Note: the PDK is modified. The flow below ran on IHP SG13G2 with a modified .lib file, in which the cells' delays, pin capacitances and power were randomly rescaled. The results are therefore not those of the original IHP SG13G2. The other PDK files (.lef, .gds, wire RC) are unchanged.

File: config.mk
export PLATFORM = ihp-sg13g2
export DESIGN_NAME = frame_loader
export DESIGN_NICKNAME = d
export VERILOG_FILES = /design/src/rtl/frame_loader_pkg.sv /design/src/rtl/frame_loader_hold_timer.sv /design/src/rtl/frame_loader.sv
export SDC_FILE = /design/constraint.sdc
export NUM_CORES = 1
export LEC_CHECK = 0
export BUFFER_PORTS_ARGS = -buffer_cell sg13g2_buf_2
export CORE_ASPECT_RATIO = 1.5
export CORE_MARGIN = 30
export CORE_UTILIZATION = 27
export CTS_BUF_LIST = sg13g2_buf_2
export DETAILED_ROUTE_END_ITERATION = 6
export LIB_FILES = /design/modified/sg13g2_stdcell_typ_1p20V_25C.lib
export PLACE_DENSITY_LB_ADDON = 0.15
export SYNTH_ARGS = -nofsm -noshare
export SYNTH_HDL_FRONTEND = slang
export SYNTH_SLANG_ARGS = --single-unit
File: constraint.sdc
create_clock -name clk_48mhz -period 1.3 [get_ports clk_48mhz]
set_clock_uncertainty 0.05 [all_clocks]
set_input_delay 0.13 -clock clk_48mhz [delete_from_list [all_inputs] [get_ports clk_48mhz]]
set_output_delay 0.13 -clock clk_48mhz [all_outputs]
set_load 0.01 [all_outputs]
File: src/rtl/frame_loader_pkg.sv
// Shared definitions for the frame loader, panel driver and pixel RAM:
// geometry, pixel word layout and loader state encoding.
package frame_loader_pkg;

   localparam int FRAME_WORDS = 2048;
   localparam int ADDR_W      = 12;
   localparam int HOLD_W      = 8;
   localparam int PIX_W       = 16;
   localparam int IDX_W       = ADDR_W - 1;

   // One word drives the same column in the upper and lower half of the panel.
   typedef struct packed {
      logic [3:0] rsvd;
      logic [1:0] b1;
      logic [1:0] g1;
      logic [1:0] r1;
      logic [1:0] b0;
      logic [1:0] g0;
      logic [1:0] r0;
   } pix_word_t;

   typedef enum logic {
      ST_FILL      = 1'b0,
      ST_WAIT_SWAP = 1'b1
   } load_state_t;

   function automatic pix_word_t pix_pack(input logic [1:0] r0, input logic [1:0] g0,
                                          input logic [1:0] b0, input logic [1:0] r1,
                                          input logic [1:0] g1, input logic [1:0] b1);
      pix_word_t w;
      w = '{rsvd: 4'd0, b1: b1, g1: g1, r1: r1, b0: b0, g0: g0, r0: r0};
      return w;
   endfunction

endpackage

File: src/rtl/frame_loader_hold_timer.sv
// Per-image display hold counter: loads on swap, counts down once per panel
// frame and saturates at zero.
module frame_hold_timer
   import frame_loader_pkg::*;
(
   input  logic              clk_48mhz,
   input  logic              reset,
   input  logic              load_i,
   input  logic [HOLD_W-1:0] load_val_i,
   input  logic              frame_done_i,
   output logic              zero_o
);

   logic [HOLD_W-1:0] cnt_q, cnt_d;

   always_comb begin
      cnt_d = cnt_q;
      if (load_i) begin
         cnt_d = load_val_i;
      end else if (frame_done_i && (cnt_q != '0)) begin
         cnt_d = cnt_q - HOLD_W'(1);
      end
   end

   always_ff @(posedge clk_48mhz) begin
      if (reset) begin
         cnt_q <= '0;
      end else begin
         cnt_q <= cnt_d;
      end
   end

   assign zero_o = (cnt_q == '0);

endmodule

File: src/rtl/frame_loader.sv
// Double-buffered pixel loader: fills the back RAM bank from a valid/ready
// stream and swaps banks only on a panel frame boundary once the hold expires.
module frame_loader
   import frame_loader_pkg::*;
(
   input  logic              clk_48mhz,
   input  logic              reset,
   input  logic [PIX_W-1:0]  i_pix_data,
   input  logic              i_pix_sof,
   input  logic              i_pix_valid,
   output logic              o_pix_ready,
   input  logic [HOLD_W-1:0] i_hold_frames,
   input  logic              i_frame_done,
   output logic [ADDR_W-1:0] o_ram_w_addr,
   output logic [PIX_W-1:0]  o_ram_w_data,
   output logic              o_ram_w_enable,
   output logic              o_front_bank,
   output logic              o_swap
);

   load_state_t        state_q, state_d;
   logic [IDX_W-1:0]   word_idx_q, word_idx_d;
   logic               front_q, front_d;
   logic               wr_en_q, wr_en_d;
   logic [ADDR_W-1:0]  wr_addr_q, wr_addr_d;
   logic [PIX_W-1:0]   wr_data_q, wr_data_d;
   logic               swap_q, swap_d;
   logic               hold_load;
   logic               hold_zero;
   logic               accept;
   logic [IDX_W-1:0]   wr_idx;

   frame_hold_timer u_hold (
      .clk_48mhz    (clk_48mhz),
      .reset        (reset),
      .load_i       (hold_load),
      .load_val_i   (i_hold_frames),
      .frame_done_i (i_frame_done),
      .zero_o       (hold_zero)
   );

   assign o_pix_ready = (state_q == ST_FILL);
   assign accept      = i_pix_valid && o_pix_ready;
   // sof resynchronises to the start of the bank, dropping any partial image
   assign wr_idx      = i_pix_sof ? '0 : word_idx_q;

   always_comb begin
      state_d    = state_q;
      word_idx_d = word_idx_q;
      front_d    = front_q;
      wr_en_d    = 1'b0;
      wr_addr_d  = wr_addr_q;
      wr_data_d  = wr_data_q;
      swap_d     = 1'b0;
      hold_load  = 1'b0;

      case (state_q)
         ST_FILL: begin
            if (accept) begin
               wr_en_d   = 1'b1;
               wr_addr_d = {~front_q, wr_idx};
               wr_data_d = i_pix_data;
               if (wr_idx == IDX_W'(FRAME_WORDS - 1)) begin
                  word_idx_d = '0;
                  state_d    = ST_WAIT_SWAP;
               end else begin
                  word_idx_d = wr_idx + IDX_W'(1);
               end
            end
         end
         ST_WAIT_SWAP: begin
            if (i_frame_done && hold_zero) begin
               front_d   = ~front_q;
               swap_d    = 1'b1;
               hold_load = 1'b1;
               state_d   = ST_FILL;
            end
         end
         default: state_d = ST_FILL;
      endcase
   end

   always_ff @(posedge clk_48mhz) begin
      if (reset) begin
         state_q    <= ST_FILL;
         word_idx_q <= '0;
         front_q    <= 1'b0;
         wr_en_q    <= 1'b0;
         wr_addr_q  <= '0;
         wr_data_q  <= '0;
         swap_q     <= 1'b0;
      end else begin
         state_q    <= state_d;
         word_idx_q <= word_idx_d;
         front_q    <= front_d;
         wr_en_q    <= wr_en_d;
         wr_addr_q  <= wr_addr_d;
         wr_data_q  <= wr_data_d;
         swap_q     <= swap_d;
      end
   end

   assign o_ram_w_addr   = wr_addr_q;
   assign o_ram_w_data   = wr_data_q;
   assign o_ram_w_enable = wr_en_q;
   assign o_front_bank   = front_q;
   assign o_swap         = swap_q;

endmodule

File: ihp-sg13g2_excerpts/config.mk
# Excerpt of ihp-sg13g2/config.mk
# The design's config.mk overrides what is set with ?=.
export DONT_USE_CELLS += \
sg13g2_lgcp_1 \
sg13g2_sighold \
sg13g2_slgcp_1 \
sg13g2_dfrbp_2
export MIN_ROUTING_LAYER    ?= Metal2
export MAX_ROUTING_LAYER    ?= Metal5
File: ihp-sg13g2_excerpts/tech.lef
# Excerpt of ihp-sg13g2/lef/sg13g2_tech.lef
LAYER Metal2
  TYPE ROUTING ;
  DIRECTION VERTICAL ;
  PITCH 0.48 ;
  WIDTH 0.20 ;
END Metal2
LAYER Metal3
  TYPE ROUTING ;
  DIRECTION HORIZONTAL ;
  PITCH 0.42 ;
  WIDTH 0.20 ;
END Metal3
LAYER Metal4
  TYPE ROUTING ;
  DIRECTION VERTICAL ;
  PITCH 0.48 ;
  WIDTH 0.20 ;
END Metal4
LAYER Metal5
  TYPE ROUTING ;
  DIRECTION HORIZONTAL ;
  PITCH 0.42 ;
  WIDTH 0.20 ;
END Metal5
# Excerpt of ihp-sg13g2/lef/sg13g2_stdcell.lef
SITE CoreSite
  CLASS CORE ;
  SIZE 0.48 BY 3.78 ;
END CoreSite
File: ihp-sg13g2_excerpts/setRC.tcl
# Excerpt of ihp-sg13g2/setRC.tcl
# Resistance in kohm and capacitance in pF, per um of wire. Final timing uses extracted values instead.
set_layer_rc -layer Metal2 -resistance 2.53519E-03 -capacitance 1.69121E-04
set_layer_rc -layer Metal3 -resistance 1.54329E-03 -capacitance 1.82832E-04
set_layer_rc -layer Metal4 -resistance 6.31424E-04 -capacitance 1.66454E-04
set_layer_rc -layer Metal5 -resistance 6.84051E-04 -capacitance 8.57431E-05
set_wire_rc -signal -resistance 2.07259E-03 -capacitance 1.73072E-04
set_wire_rc -clock -resistance 2.48603E-03 -capacitance 1.44812E-04
File: ihp-sg13g2_excerpts/modified/cells.lib
/* modified .lib: these are not the original PDK's values */
/* An excerpt, not the whole library; the values are the modified ones that the flow read. Cells:
   for some kinds of gate, the type with the most instances after synthesis of run 1. Some cells of
   the worst setup path after synthesis of run 1 are included. Some of that path's arcs have their
   delay table, with only the index points near the path's slews and loads. Where several tables fit
   an arc's edges, the slowest sets its delay; tables that set no delay on this path are left out.
   The other tables are samples, cut to their first index points. Everything else is left out. */
/* /design/modified/sg13g2_stdcell_typ_1p20V_25C.lib (modified) */
library (sg13g2_stdcell_typ_1p20V_25C) {
  delay_model : table_lookup;
  capacitive_load_unit (1,pf);
  leakage_power_unit : "1pW";
  time_unit : "1ns";
  voltage_unit : "1V";
  nom_voltage : 1.2;
  power_lut_template (POWER_7x7ds1) {
    variable_1 : input_transition_time;
    variable_2 : total_output_net_capacitance;
  }
  lu_table_template (TIMING_DELAY_7x7ds1) {
    variable_1 : input_net_transition;
    variable_2 : total_output_net_capacitance;
  }
  power_lut_template (passive_POWER_7x1ds1) {
    variable_1 : input_transition_time;
  }
  cell (sg13g2_a21oi_1) {
    area : 9.072;
    cell_leakage_power : 105.319;
    pin (Y) {
      direction : "output";
      function : "!((A1*A2)+B1)";
      max_capacitance : 0.3;
      timing () {
        related_pin : "A2";
        timing_sense : negative_unate;
        timing_type : combinational;
        cell_rise (TIMING_DELAY_7x7ds1) {
          index_1 ("0.0186, 0.0966");
          index_2 ("0.001, 0.0234, 0.039");
          values ( \
            "0.049451, 0.167806, 0.249118", \
            "0.0748121, 0.197673, 0.279112" \
          );
        }
      }
      internal_power () {
        related_pin : "B1";
        rise_power (POWER_7x7ds1) {
          index_1 ("0.0186, 0.0966");
          index_2 ("0.001, 0.0234");
          values ( \
            "0.0019843, 0.00238021", \
            "0.00193171, 0.00216001" \
          );
        }
      }
    }
    pin (A1) {
      direction : "input";
      capacitance : 0.00250155;
    }
    pin (A2) {
      direction : "input";
      capacitance : 0.00253108;
    }
    pin (B1) {
      direction : "input";
      capacitance : 0.00238898;
    }
  }
  cell (sg13g2_and2_1) {
    area : 9.072;
    cell_leakage_power : 74.3094;
    pin (X) {
      direction : "output";
      function : "(A*B)";
      max_capacitance : 0.3;
      timing () {
        related_pin : "A";
        timing_sense : positive_unate;
        timing_type : combinational;
        cell_rise (TIMING_DELAY_7x7ds1) {
          index_1 ("0.0186, 0.0966");
          index_2 ("0.001, 0.0234, 0.039");
          values ( \
            "0.0709383, 0.144538, 0.1913", \
            "0.105381, 0.180022, 0.226703" \
          );
        }
      }
    }
    pin (A) {
      direction : "input";
      capacitance : 0.00213575;
    }
    pin (B) {
      direction : "input";
      capacitance : 0.00213034;
    }
  }
  cell (sg13g2_buf_1) {
    area : 7.2576;
    cell_leakage_power : 88.2536;
    pin (X) {
      direction : "output";
      function : "A";
      max_capacitance : 0.3;
      timing () {
        related_pin : "A";
        timing_sense : positive_unate;
        timing_type : combinational;
        cell_rise (TIMING_DELAY_7x7ds1) {
          index_1 ("0.0186, 0.0966, 0.174");
          index_2 ("0.001, 0.0234, 0.039");
          values ( \
            "0.0407547, 0.0945583, 0.130291", \
            "0.0680389, 0.122367, 0.158157", \
            "0.0851062, 0.140039, 0.175761" \
          );
        }
      }
    }
    pin (A) {
      direction : "input";
      capacitance : 0.00237656;
    }
  }
  cell (sg13g2_dfrbpq_1) {
    area : 48.9888;
    cell_leakage_power : 301.204;
    pin (Q) {
      direction : "output";
      function : "IQ";
      max_capacitance : 0.3;
      timing () {
        related_pin : "CLK";
        timing_sense : non_unate;
        timing_type : rising_edge;
        cell_rise (TIMING_DELAY_7x7ds1) {
          index_1 ("0.0186, 0.0966, 0.174");
          index_2 ("0.001, 0.0234");
          values ( \
            "0.186011, 0.263652", \
            "0.230721, 0.309045", \
            "0.261267, 0.339448" \
          );
        }
      }
    }
    pin (CLK) {
      direction : "input";
      capacitance : 0.00246502;
      internal_power () {
        rise_power (passive_POWER_7x1ds1) {
          index_1 ("0.0186, 0.0966");
          values ( \
            "0.0130352, 0.0125794" \
          );
        }
      }
    }
    pin (D) {
      direction : "input";
      capacitance : 0.00126346;
    }
    pin (RESET_B) {
      direction : "input";
      capacitance : 0.00452713;
    }
    ff (IQ,IQN) {
      clear : "RESET_B'";
      clocked_on : "CLK";
      next_state : "D";
    }
  }
  cell (sg13g2_inv_1) {
    area : 5.4432;
    cell_leakage_power : 54.1828;
    pin (Y) {
      direction : "output";
      function : "!(A)";
      max_capacitance : 0.3;
      timing () {
        related_pin : "A";
        timing_sense : negative_unate;
        timing_type : combinational;
        cell_rise (TIMING_DELAY_7x7ds1) {
          index_1 ("0.0186, 0.0966, 0.174");
          index_2 ("0.001, 0.0234, 0.039");
          values ( \
            "0.0215929, 0.0891417, 0.134544", \
            "0.0418251, 0.133748, 0.180959", \
            "0.0519323, 0.169082, 0.221799" \
          );
        }
      }
    }
    pin (A) {
      direction : "input";
      capacitance : 0.00289612;
    }
  }
  cell (sg13g2_mux2_1) {
    area : 18.144;
    cell_leakage_power : 243.876;
    pin (X) {
      direction : "output";
      function : "(!S*A0)+(S*A1)";
      max_capacitance : 0.3;
      timing () {
        related_pin : "S";
        timing_sense : negative_unate;
        timing_type : combinational;
        when : "(A0 * !A1)";
        cell_fall (TIMING_DELAY_7x7ds1) {
          index_1 ("0.0966, 0.174, 0.3294");
          index_2 ("0.001, 0.0234");
          values ( \
            "0.180592, 0.249897", \
            "0.202929, 0.272111", \
            "0.234971, 0.304251" \
          );
        }
      }
    }
    pin (A0) {
      direction : "input";
      capacitance : 0.00241908;
    }
    pin (A1) {
      direction : "input";
      capacitance : 0.00250961;
    }
    pin (S) {
      direction : "input";
      capacitance : 0.00439377;
    }
  }
  cell (sg13g2_nand2_1) {
    area : 7.2576;
    cell_leakage_power : 43.0602;
    pin (Y) {
      direction : "output";
      function : "!(A*B)";
      max_capacitance : 0.3;
      internal_power () {
        related_pin : "B";
        rise_power (POWER_7x7ds1) {
          index_1 ("0.0186, 0.0966");
          index_2 ("0.001, 0.0234, 0.039");
          values ( \
            "0.00270459, 0.00290915, 0.00287493", \
            "0.00249308, 0.00272041, 0.00272762" \
          );
        }
      }
    }
    pin (A) {
      direction : "input";
      capacitance : 0.00331882;
    }
    pin (B) {
      direction : "input";
      capacitance : 0.00342484;
    }
  }
  cell (sg13g2_nand3_1) {
    area : 9.072;
    pin (Y) {
      direction : "output";
      function : "!(A*B*C)";
      max_capacitance : 0.3;
      timing () {
        related_pin : "A";
        timing_sense : negative_unate;
        timing_type : combinational;
        cell_fall (TIMING_DELAY_7x7ds1) {
          index_1 ("0.0966, 0.174");
          index_2 ("0.001, 0.0234");
          values ( \
            "0.0534539, 0.167152", \
            "0.0659376, 0.194293" \
          );
        }
      }
    }
    pin (A) {
      direction : "input";
      capacitance : 0.00331174;
    }
    pin (B) {
      direction : "input";
      capacitance : 0.00346091;
    }
    pin (C) {
      direction : "input";
      capacitance : 0.00342605;
    }
  }
  cell (sg13g2_nor2_1) {
    area : 7.2576;
    cell_leakage_power : 47.2664;
    pin (Y) {
      direction : "output";
      function : "!(A+B)";
      max_capacitance : 0.3;
    }
    pin (A) {
      direction : "input";
      capacitance : 0.00249336;
    }
    pin (B) {
      direction : "input";
      capacitance : 0.00239363;
    }
  }
  cell (sg13g2_nor4_1) {
    area : 10.8864;
    pin (Y) {
      direction : "output";
      function : "!(A+B+C+D)";
      max_capacitance : 0.3;
      timing () {
        related_pin : "B";
        timing_sense : negative_unate;
        timing_type : combinational;
        cell_rise (TIMING_DELAY_7x7ds1) {
          index_1 ("0.0186, 0.0966");
          index_2 ("0.001, 0.0234, 0.039");
          values ( \
            "0.113192, 0.385372, 0.572279", \
            "0.138756, 0.412189, 0.599707" \
          );
        }
      }
    }
    pin (A) {
      direction : "input";
      capacitance : 0.00244913;
    }
    pin (B) {
      direction : "input";
      capacitance : 0.00246246;
    }
    pin (C) {
      direction : "input";
      capacitance : 0.00243731;
    }
    pin (D) {
      direction : "input";
      capacitance : 0.00232272;
    }
  }
  cell (sg13g2_o21ai_1) {
    area : 9.072;
    cell_leakage_power : 87.3816;
    pin (Y) {
      direction : "output";
      function : "!((A1+A2)*B1)";
      max_capacitance : 0.3;
      timing () {
        related_pin : "A1";
        timing_sense : negative_unate;
        timing_type : combinational;
        cell_rise (TIMING_DELAY_7x7ds1) {
          index_1 ("0.0186, 0.0966");
          index_2 ("0.001, 0.0234");
          values ( \
            "0.0815466, 0.272825", \
            "0.116325, 0.312359" \
          );
        }
      }
    }
    pin (A1) {
      direction : "input";
      capacitance : 0.00357384;
    }
    pin (A2) {
      direction : "input";
      capacitance : 0.00354104;
    }
    pin (B1) {
      direction : "input";
      capacitance : 0.00340221;
    }
  }
  cell (sg13g2_or4_1) {
    area : 14.5152;
    cell_leakage_power : 104.252;
    pin (X) {
      direction : "output";
      function : "(A+B+C+D)";
      max_capacitance : 0.3;
      timing () {
        related_pin : "A";
        timing_sense : positive_unate;
        timing_type : combinational;
        cell_rise (TIMING_DELAY_7x7ds1) {
          index_1 ("0.0186, 0.0966");
          index_2 ("0.001, 0.0234");
          values ( \
            "0.063497, 0.12896", \
            "0.103992, 0.169311" \
          );
        }
      }
    }
    pin (A) {
      direction : "input";
      capacitance : 0.00243258;
    }
    pin (B) {
      direction : "input";
      capacitance : 0.00234732;
    }
    pin (C) {
      direction : "input";
      capacitance : 0.00231653;
    }
    pin (D) {
      direction : "input";
      capacitance : 0.00223935;
    }
  }
  cell (sg13g2_tiehi) {
    area : 7.2576;
    cell_leakage_power : 28.4524;
    pin (L_HI) {
      direction : "output";
      function : "1";
    }
  }
  cell (sg13g2_xor2_1) {
    area : 14.5152;
    cell_leakage_power : 160.791;
    pin (X) {
      direction : "output";
      function : "(A^B)";
      max_capacitance : 0.3;
      timing () {
        related_pin : "A";
        timing_sense : non_unate;
        timing_type : combinational;
        cell_rise (TIMING_DELAY_7x7ds1) {
          index_1 ("0.0186, 0.0966, 0.174");
          index_2 ("0.001, 0.0234");
          values ( \
            "0.0587262, 0.190667", \
            "0.0873396, 0.223767", \
            "0.10485, 0.25163" \
          );
        }
      }
    }
    pin (A) {
      direction : "input";
      capacitance : 0.00563036;
    }
    pin (B) {
      direction : "input";
      capacitance : 0.0050329;
    }
  }
}
The following results are with the modified .lib, not the original.
# Use of the excerpt's cells after synthesis of run 1
[synth_cell_usage]
columns = ["lib_cell", "n", "area_um2"]
rows = [
  ["nand2_1", 57, 413.7],
  ["dfrbpq_1", 51, 2498.4],
  ["a21oi_1", 38, 344.7],
  ["nor2_1", 18, 130.6],
  ["buf_1", 12, 87.1],
  ["o21ai_1", 10, 90.7],
  ["nand3_1", 8, 72.6],
  ["mux2_1", 7, 127.0],
  ["and2_1", 7, 63.5],
  ["or4_1", 3, 43.5],
  ["nor4_1", 3, 32.7],
  ["inv_1", 2, 10.9],
  ["xor2_1", 1, 14.5],
  ["tiehi", 1, 7.3],
  ["types not in the excerpt (16)", 48, 542.4],
  ["all cells", 266, 4479.6],
]

# Slew, load and delay along the worst setup path after synthesis of run 1
# Ideal clock, no wire load.
[synth_path_start]
path_kind = "register -> register"
launch_clock_arrival_ns = 0.0000
[synth_path_arcs]
columns = ["lib_cell", "pins", "edges", "input_slew_ns", "output_load_pF", "cell_delay_ns"]
rows = [
  ["dfrbpq_1", "CLK -> Q", "rise -> rise", 0.0000, 0.0182, 0.2349],
  ["nand3_1", "A -> Y", "rise -> fall", 0.0991, 0.0075, 0.0870],
  ["nor4_1", "B -> Y", "fall -> rise", 0.0745, 0.0080, 0.2168],
  ["mux2_1", "S -> X", "rise -> fall", 0.1999, 0.0025, 0.2129],
  ["a21oi_1", "A2 -> Y", "fall -> rise", 0.0358, 0.0012, 0.0564],
]
[synth_path_end]
arrival_time_ns = 0.8081
t_required_ns = 1.1041
path_slack_ns = 0.2960

The following results are with the modified .lib, not the original.
==> results of run 1 <==
==> per-layer routing <==
layer   GRT usage  up-vias  share of wire
Metal1          -     1196              -
Metal2      0.104      940           0.56
Metal3     0.0591       34           0.42
Metal4          0        2          0.019
Metal5          0        -         0.0011
==> power by group through the flow <==
stage	combinational, uW	clock (uW)	sequential, uW
after floorplan	92.3	0	2590
after detailed placement	202	0	2590
after global routing	267	709	2530
after global placement	200	0	2580
final	240	614	2540
after CTS	243	659	2540
==> state kept, by name, summed over array words and instances (netlist names) <==
| signal | cells |
|---|---|
| state_q | 1 |
| o_ram_w_addr | 12 |
| word_idx_q | 11 |
| o_ram_w_enable | 1 |
| u_hold.cnt_q | 8 |
| o_swap | 1 |
| o_ram_w_data | 16 |
| o_front_bank | 1 |
==> per-stage QoR <==
step | setup WS, ps | power, uW | hold slack [ps] | util | instances
2_1_floorplan | 296 | 2680 | 178 | - | 316
3_3_place_gp | 186 | 2780 | 233 | 0.337 | 386
3_5_place_dp | 178 | 2790 | 238 | 0.337 | 386
4_1_cts | 131 | 3440 | 54.9 | 0.362 | 417
5_1_grt | 26.7 | 3510 | 50.6 | 0.362 | 417
6_report | 149 | 3390 | 86.4 | 0.362 | 417
==> worst register-to-register path, stage by stage (launching register included) <==
cell      delay, ps
dfrbpq_1        290
nand3_1         120
nor4_1          210
buf_1           110
mux2_1          160
a21oi_1          60
==> final timing paths <==
| path | startpoint | endpoint | cells past startpoint |
|---|---|---|---|
| max | word_idx_q[5] | word_idx_q[10] | 5 |
| max reg2reg | word_idx_q[5] | word_idx_q[10] | 5 |
| min reg2reg | o_ram_w_addr[7] | o_ram_w_addr[7] | 2 |
| min | i_hold_frames[7] | u_hold.cnt_q[7] | 4 |
==> placed cells by master, fill, tap and decap left out, types with 8 or more instances in the layout <==
master and instances:
dfrbpq_1 51, nand2_1 57, dlygate4sd3_1 17, a21oi_1 38, o21ai_1 10, buf_1 24, nand3b_1 13, nand3_1 8
tiehi 51, buf_2 74, nor2_1 18
==> area by class of cell <==
cell class	count	share of cell area
tie	51	0.0630
inverter	2	0.00185
sequential	51	0.425
timing repair buffer	102	0.174
clock buffer	14	0.0216
multi-input combinational	197	0.315
==> kinds of logic after synthesis <==
kind of cell,count (synthesis),share of synthesized area
AOI/OAI and AO/OA,52,0.108
xor gates and xnor gates,1,0.00324
buffers and inverters,17,0.0279
DFF,51,0.558
muxes,7,0.0284
other,1,0.00162
and+or+nand+nor,137,0.273
==> timing repair <==
action	CTS	global route
endpoints found under the setup margin	0	0
hold endpoints to repair	17	0
hold buffers	17	0
setup buffers	0	0
==> flow_summary.toml, run 1 <==
[power_and_ir_drop]
p_switching_uw = 453
cellLeakagePower_uw = 0.339
p_seq_frac = 0.748
p_sw_frac = 0.133
clkPwrFrac = 0.181
pwr-share-comb = 0.071
p_int_uw = 2940
ir_drop_mv = 3.46
powerDensity_nw_per_um2 = 578

[drt]
wl_metal4_microns = 193
drc = 0
first_iter_violations = 138
drt-metal2-wl_microns = 5620
wirelength_microns = 10000
wire_per_inst_microns = 24.0
dr.pass1.iters = 4
via_per_inst = 5.21
ant_nets = 0
vias = 2172
wl_metal3_microns = 4190

[finish]
fin_nets = 443
stdcell_area_sq_um = 5880
multi_input_area_sq_um = 1850
area_growth_pct = 31.1
layout-drive-gt1-share = 0.194
n_antenna_cell = 0
seq_area_sq_um = 2500
fillers = 1103

[yosys]
syn_area_sq_um = 4480
ys_warn_count = 1
yosysSeqAreaShare = 0.558
ys_dominant_reg_cell = "dfrbpq_1"
synth_common_cells = "nand2_1 (57), dfrbpq_1 (51), a21oi_1 (38)"
netlist_instances = 266
synth_top_cell_area_share = 0.558
ys_seq_elements = 51
yosysMostFrequentCell = "nand2_1"
post-synth-top-area-cell = "dfrbpq_1"
syn-mean-instance-area_sq_um = 16.8
yosysUniqueCellTypes = 30
synth_area_leaders = "dfrbpq_1 (56%), nand2_1 (9.2%), a21oi_1 (7.7%), nand3b_1 (3.7%), nor2_1 (2.9%)"

[timing]
post-route-period-util = 0.885
setup-tns-final_ps = 0
fin_crit_ps = 1150
hold_violations = 0
setup_viol = 0
tightest_slew_ps = 285
fanout_violations = 0
max_slew_margin = 0.886
rsz0062_at_grt = "false"
fmax_mhz = 869
finalMaxSlewViolations = 0

[global_route]
grt_pass1_vias = 2319
antenna_found_initial = 0
grt_pass1_wl_microns = 15400
grt.overflow.total = 0
grt_max_degree = 9
grt_usage = 0.0397

[placement]
placed_area_sq_um = 5470
dpl.hpwl_microns = 7830
place.gp.congestion = 0.497
io_buffers = 60

[clock_network]
clockRootBuffer = "buf_2"
cts_tree = "built"
cts_buffers = 9
cts.sinks = 51
ctsResizeCount = 0
ctsHtreeMaxLevel = 3
path_clk_slew_ps = 70
clk_latency_ps = 220
cts_max_path_buffers = 2

[setup_path]
arrival_ps = 1170
worstPathCellList = "nand3_1 > nor4_1 > buf_1 > mux2_1 > a21oi_1"
crit_buf_inv = 1
critPathTopFamily = "simple AND/OR/NAND/NOR gates"
cp_max_fo = 6
max_stage_delay_ps = 290
cp_slowest_cell = "dfrbpq_1"
reg2reg_slack_ps = 150
crit_path_end_kind = "flop"
start_kind = "flop"
cp.required_ps = 1320
critPathKind = "flop to flop"

[min_path]
holdCritPathClass = "input pin to flop"

[die]
std_cell_rows = 41
die_y_microns = 218
fp.dieW_microns = 165
core_sq_um = 16200
io_pins = 61
fp.dieArea_sq_um = 36000
tap_cells = 0
initial_utilization = 0.276

[status]
status = "complete, no violations"

[flow_run]
maxCapViolCount = 0
(Power assumes the default switching activity.)
==> run 2: changes to the inputs <==
==> constraint.sdc (replaced) <==
create_clock -name clk_48mhz -period 1 [get_ports clk_48mhz]
set_clock_uncertainty 0.05 [all_clocks]
set_input_delay 0.1 -clock clk_48mhz [delete_from_list [all_inputs] [get_ports clk_48mhz]]
set_output_delay 0.1 -clock clk_48mhz [all_outputs]
set_load 0.01 [all_outputs]
The following results are with the modified .lib, not the original.
==> run 2 against run 1 <==
Compared with the run above: cell area grew 11%; critical endpoint is now word_idx_q[7]; global-route usage is essentially flat; via count grew 6.6%; sequential share of layout area shrank 3.8 points.
==> flow_summary.toml, run 2 (synthesis gave the netlist of run 1 again) <==
[global_route]
metal4_usage = 0
grt_use_metal3 = 0.0592
grt-busiest-layer = "Metal2"
grt_max_degree = 9
grt_usage = 0.0392
grt.overflow.total = 0
grt_pass1_wl_microns = 15500
use_metal2 = 0.102
antenna_found_initial = 0
grt_pass1_vias = 2423

[timing]
hold_violations = 0
post-route-period-util = 1.00
tightest_slew_ps = 165
fanout_violations = 0
fmax_mhz = 1000
setup_viol = 0
fin_crit_ps = 1000
max_slew_margin = 0.934
finalMaxSlewViolations = 0
rsz0062_at_grt = "true"

[finish]
largest_reg_flops = 16
multi_input_area_sq_um = 2000
final_cell_mix = "buf_2 (92), tiehi (51), nand2_1 (48), buf_1 (48), dfrbpq_1 (39)"
n_antenna_cell = 0
fin_nets = 490
stdcell_area_sq_um = 6510
fillers = 1079
seq_area_sq_um = 2520
area_growth_pct = 45.4
layout-drive-gt1-share = 0.308
final_common_cell = "buf_2"
stdcell_count = 464

[setup_path]
start_kind = "flop"
critPathKind = "flop to flop"
reg2reg_slack_ps = 0.3
arrival_ps = 1000
crit_path_end_kind = "flop"
cp_max_fo = 5
cp.required_ps = 1000

[drt]
wirelength_microns = 10300
via_per_inst = 4.99
first_iter_violations = 88
dr.pass1.iters = 6
vias = 2315
drc = 0
wire_per_inst_microns = 22.1
ant_nets = 0

[placement]
io_buffers = 60
place.gp.congestion = 0.510
placed_area_sq_um = 5760
dpl.hpwl_microns = 7960
numPlacedInstances = 417

[min_path]
holdCritPathClass = "input pin to flop"

[power_and_ir_drop]
cellLeakagePower_uw = 0.326
p_total_uw = 4490
ir_drop_mv = 8.93
powerDensity_nw_per_um2 = 689

[flow_run]
maxCapViolCount = 0

[die]
die_y_microns = 218
io_pins = 61
fp.dieArea_sq_um = 36000
tap_cells = 0
initial_utilization = 0.276
std_cell_rows = 41
core_sq_um = 16200
fp.dieW_microns = 165

[clock_network]
cts_buffers = 9
cts.sinks = 51
clk_latency_ps = 220
clockRootBuffer = "buf_2"
path_clk_slew_ps = 60
cts_tree = "built"
cts_max_path_buffers = 2
ctsHtreeMaxLevel = 3

[status]
status = "complete, no violations"
## run 2: cell count changes in the layout (fill, tap and decap cells not counted), sizes merged
| cell | change |
|---|---|
| buf | +47 |
## run 2: metrics by stage
stage	hold slack, ps	setup TNS (ps)	setup slack (ps)	utilization
2_1_floorplan	148	0	33.9	-
3_3_place_gp	189	-15.1	-10.4	0.355
3_5_place_dp	193	-20.3	-10.3	0.355
4_1_cts	25.6	-6.18	-5.68	0.384
5_1_grt	28.2	-630	-64.0	0.402
6_report	54.4	0	0.328	0.402
## run 2: repair_timing
action	CTS	global route
hold endpoints to repair	18	0
hold buffers	17	0
gates resized for setup	9	46
setup buffers	7	11
pin swaps	7	15
setup endpoints to repair	9	48
gates cloned	0	0
## run 2: area by class of cell
type                    count  area share
flip-flops and latches     51       0.387
repair buffers            149       0.228
inverters                   2     0.00167
clock buffers              14      0.0195
multi-input cells         197       0.306
tie cells                  51      0.0568
## run 2: routing by layer
layer	routed length, microns	up-vias
Metal5	0	-
Metal4	85	0
Metal3	4290	15
Metal2	5890	1007
Metal1	-	1293
## run 2: where the power goes
part	internal [uW]	switching [uW]	total, uW
Combinational	226	158	384
Sequential	3290	13.6	3310
Clock	365	430	796
Total	3880	602	4490
## run 2: final timing paths
| kind | startpoint | to | depth (start not counted) |
|---|---|---|---|
| worst max-delay path | word_idx_q[1] | word_idx_q[7] | 4 |
| worst min-delay path | i_frame_done | u_hold.cnt_q[0] | 3 |
| worst max register to register | word_idx_q[1] | word_idx_q[7] | 4 |
| worst min register to register | o_ram_w_addr[8] | o_ram_w_addr[8] | 2 |
## run 2: critical path, cell delays in order, from the launching register on
cell	delay, ps
dfrbpq_2	260
and4_1	220
and4_1	210
nand2_1	40
o21ai_1	50
==> run 3: changes to the inputs <==
==> constraint.sdc (replaced) <==
create_clock -name clk_48mhz -period 1.2 [get_ports clk_48mhz]
set_clock_uncertainty 0.05 [all_clocks]
set_input_delay 0.12 -clock clk_48mhz [delete_from_list [all_inputs] [get_ports clk_48mhz]]
set_output_delay 0.12 -clock clk_48mhz [all_outputs]
set_load 0.01 [all_outputs]
The following results are with the modified .lib, not the original.
==> run 3 against run 2 <==
Compared with the run above: critical endpoint is now u_hold.cnt_q[7]; highest routed layer unchanged; first-iteration DRC count decreased by 17%; largest cell class unchanged; clock power is 16% lower; power down 18%; critical path depth did not move; clock-buffer cell count is the same; global-route usage fell by 0.091 points; sequential power is 17% lower; combinational power decreased by 33%; routed wire length shrank 6.3%; fmax down 8.9%; utilization fell by 3.8 points.
==> flow_summary.toml, run 3 (synthesis gave the netlist of run 1 again) <==
[placement]
place.gp.congestion = 0.497
placed_area_sq_um = 5490
numPlacedInstances = 390
dpl.hpwl_microns = 7730
io_buffers = 60

[global_route]
grt_usage = 0.0383
grt.overflow.total = 0
grt_pass1_wl_microns = 14900
grt_max_degree = 9
grt_pass1_vias = 2301
antenna_found_initial = 0

[drt]
wl_metal4_microns = 15
wl_metal3_microns = 4010
wire_per_inst_microns = 22.8
ant_nets = 0
dr.pass1.iters = 4
via_per_inst = 5.11
vias = 2151
first_iter_violations = 73
wirelength_microns = 9620
drt-metal2-wl_microns = 5590
drc = 0

[timing]
setup_viol = 0
hold_slack_ps = 59.9
setup-tns-final_ps = 0
fanout_violations = 0
finalMaxSlewViolations = 0
tightest_slew_ps = 231
hold_violations = 0
fin_crit_ps = 1100
fmax_mhz = 911
max_slew_margin = 0.908
post-route-period-util = 0.914
rsz0062_at_grt = "false"

[clock_network]
path_clk_slew_ps = 70
cts_tree = "built"
cts.sinks = 51
clockRootBuffer = "buf_2"
ctsHtreeMaxLevel = 3
clk_latency_ps = 230
cts_max_path_buffers = 2
cts_buffers = 9

[die]
initial_utilization = 0.276
fp.dieW_microns = 165
core_sq_um = 16200
io_pins = 61
die_y_microns = 218
std_cell_rows = 41
fp.dieArea_sq_um = 36000
tap_cells = 0

[status]
status = "complete, no violations"

[finish]
largest_reg_flops = 16
stdcell_area_sq_um = 5890
final_common_cell = "buf_2"
stdcell_count = 421
n_antenna_cell = 0
fin_nets = 447
layout-drive-gt1-share = 0.200
area_growth_pct = 31.6
final_cell_mix = "buf_2 (76), nand2_1 (57), tiehi (51)"

[power_and_ir_drop]
ir_drop_mv = 4.41
powerDensity_nw_per_um2 = 623
cellLeakagePower_uw = 0.340

[min_path]
hold_end = "u_hold.cnt_q[7]"
worstHoldStart = "i_hold_frames[7]"
min_path_cells = 4
holdCritPathClass = "input pin to flop"

[setup_path]
worstPathCellList = "nor3_2 > nand3_1 > or4_1 > a21oi_1"
crit_path_end_kind = "flop"
cp.required_ps = 1240
arrival_ps = 1130
cp_max_fo = 6
cp_slowest_cell = "dfrbpq_1"
crit_buf_inv = 0
critPathKind = "flop to flop"
r2r-start = "u_hold.cnt_q[2]"
worstRegToRegCells = 4
reg2reg_slack_ps = 100
regToRegEndpoint = "u_hold.cnt_q[7]"
start_kind = "flop"
max_stage_delay_ps = 270
critPathTopFamily = "simple AND/OR/NAND/NOR gates"

[flow_run]
maxCapViolCount = 0
[run 3: worst max path at each step]
stage | from | to | cells after the start
global placement | word_idx_q[7] | word_idx_q[10] | 5
CTS | word_idx_q[7] | word_idx_q[10] | 5
finish | u_hold.cnt_q[2] | u_hold.cnt_q[7] | 4
floorplan | word_idx_q[5] | word_idx_q[10] | 4
detailed placement | word_idx_q[7] | word_idx_q[10] | 5
global route | word_idx_q[7] | word_idx_q[10] | 5
[run 3: worst reg2reg max path, delay by kind of cell, from the launching register on]
kind / cells / stage delay, ps
AO/OA/AOI/OAI: 1 / 60
AND/OR/NAND/NOR: 3 / 570
flip-flops: 1 / 270
[run 3: timing repair]
| action | in CTS | in global routing |
|---|---|---|
| hold buffers | 17 | 0 |
| endpoints found under the hold margin | 17 | 0 |
| resized for setup | 0 | 2 |
| endpoints found under the setup margin | 0 | 1 |
| setup buffers | 0 | 0 |
[run 3: through the flow]
| stage | util | total power (uW) | setup WS (ps) |
|---|---|---|---|
| after floorplan | - | 2910 | 196 |
| after global placement | 0.338 | 3020 | 126 |
| after detailed placement | 0.338 | 3020 | 118 |
| after CTS | 0.363 | 3710 | 87.4 |
| after global routing | 0.364 | 3800 | 14.5 |
| final | 0.364 | 3670 | 103 |
[run 3: routing by layer]
| metal | part of all wire | up-vias | global-route usage |
|---|---|---|---|
| Metal1 | - | 1203 | - |
| Metal2 | 0.58 | 938 | 0.102 |
| Metal3 | 0.42 | 10 | 0.0554 |
| Metal4 | 0.0016 | 0 | 0 |
| Metal5 | 0 | - | 0 |
[run 3: power by group]
group | internal, uW | switching, uW
Sequential | 2740 | 11.7
Combinational | 142 | 115
Clock | 304 | 361
Total | 3190 | 488
[run 3: final cells by class]
class / instances / area [sq um]
Fill cell: 1075 / 10300
Sequential cell: 51 / 2500
Multi-Input combinational cell: 197 / 1850
Timing Repair Buffer: 106 / 1040
Tie cell: 51 / 370
Clock buffer: 14 / 127
Inverter: 2 / 10.9
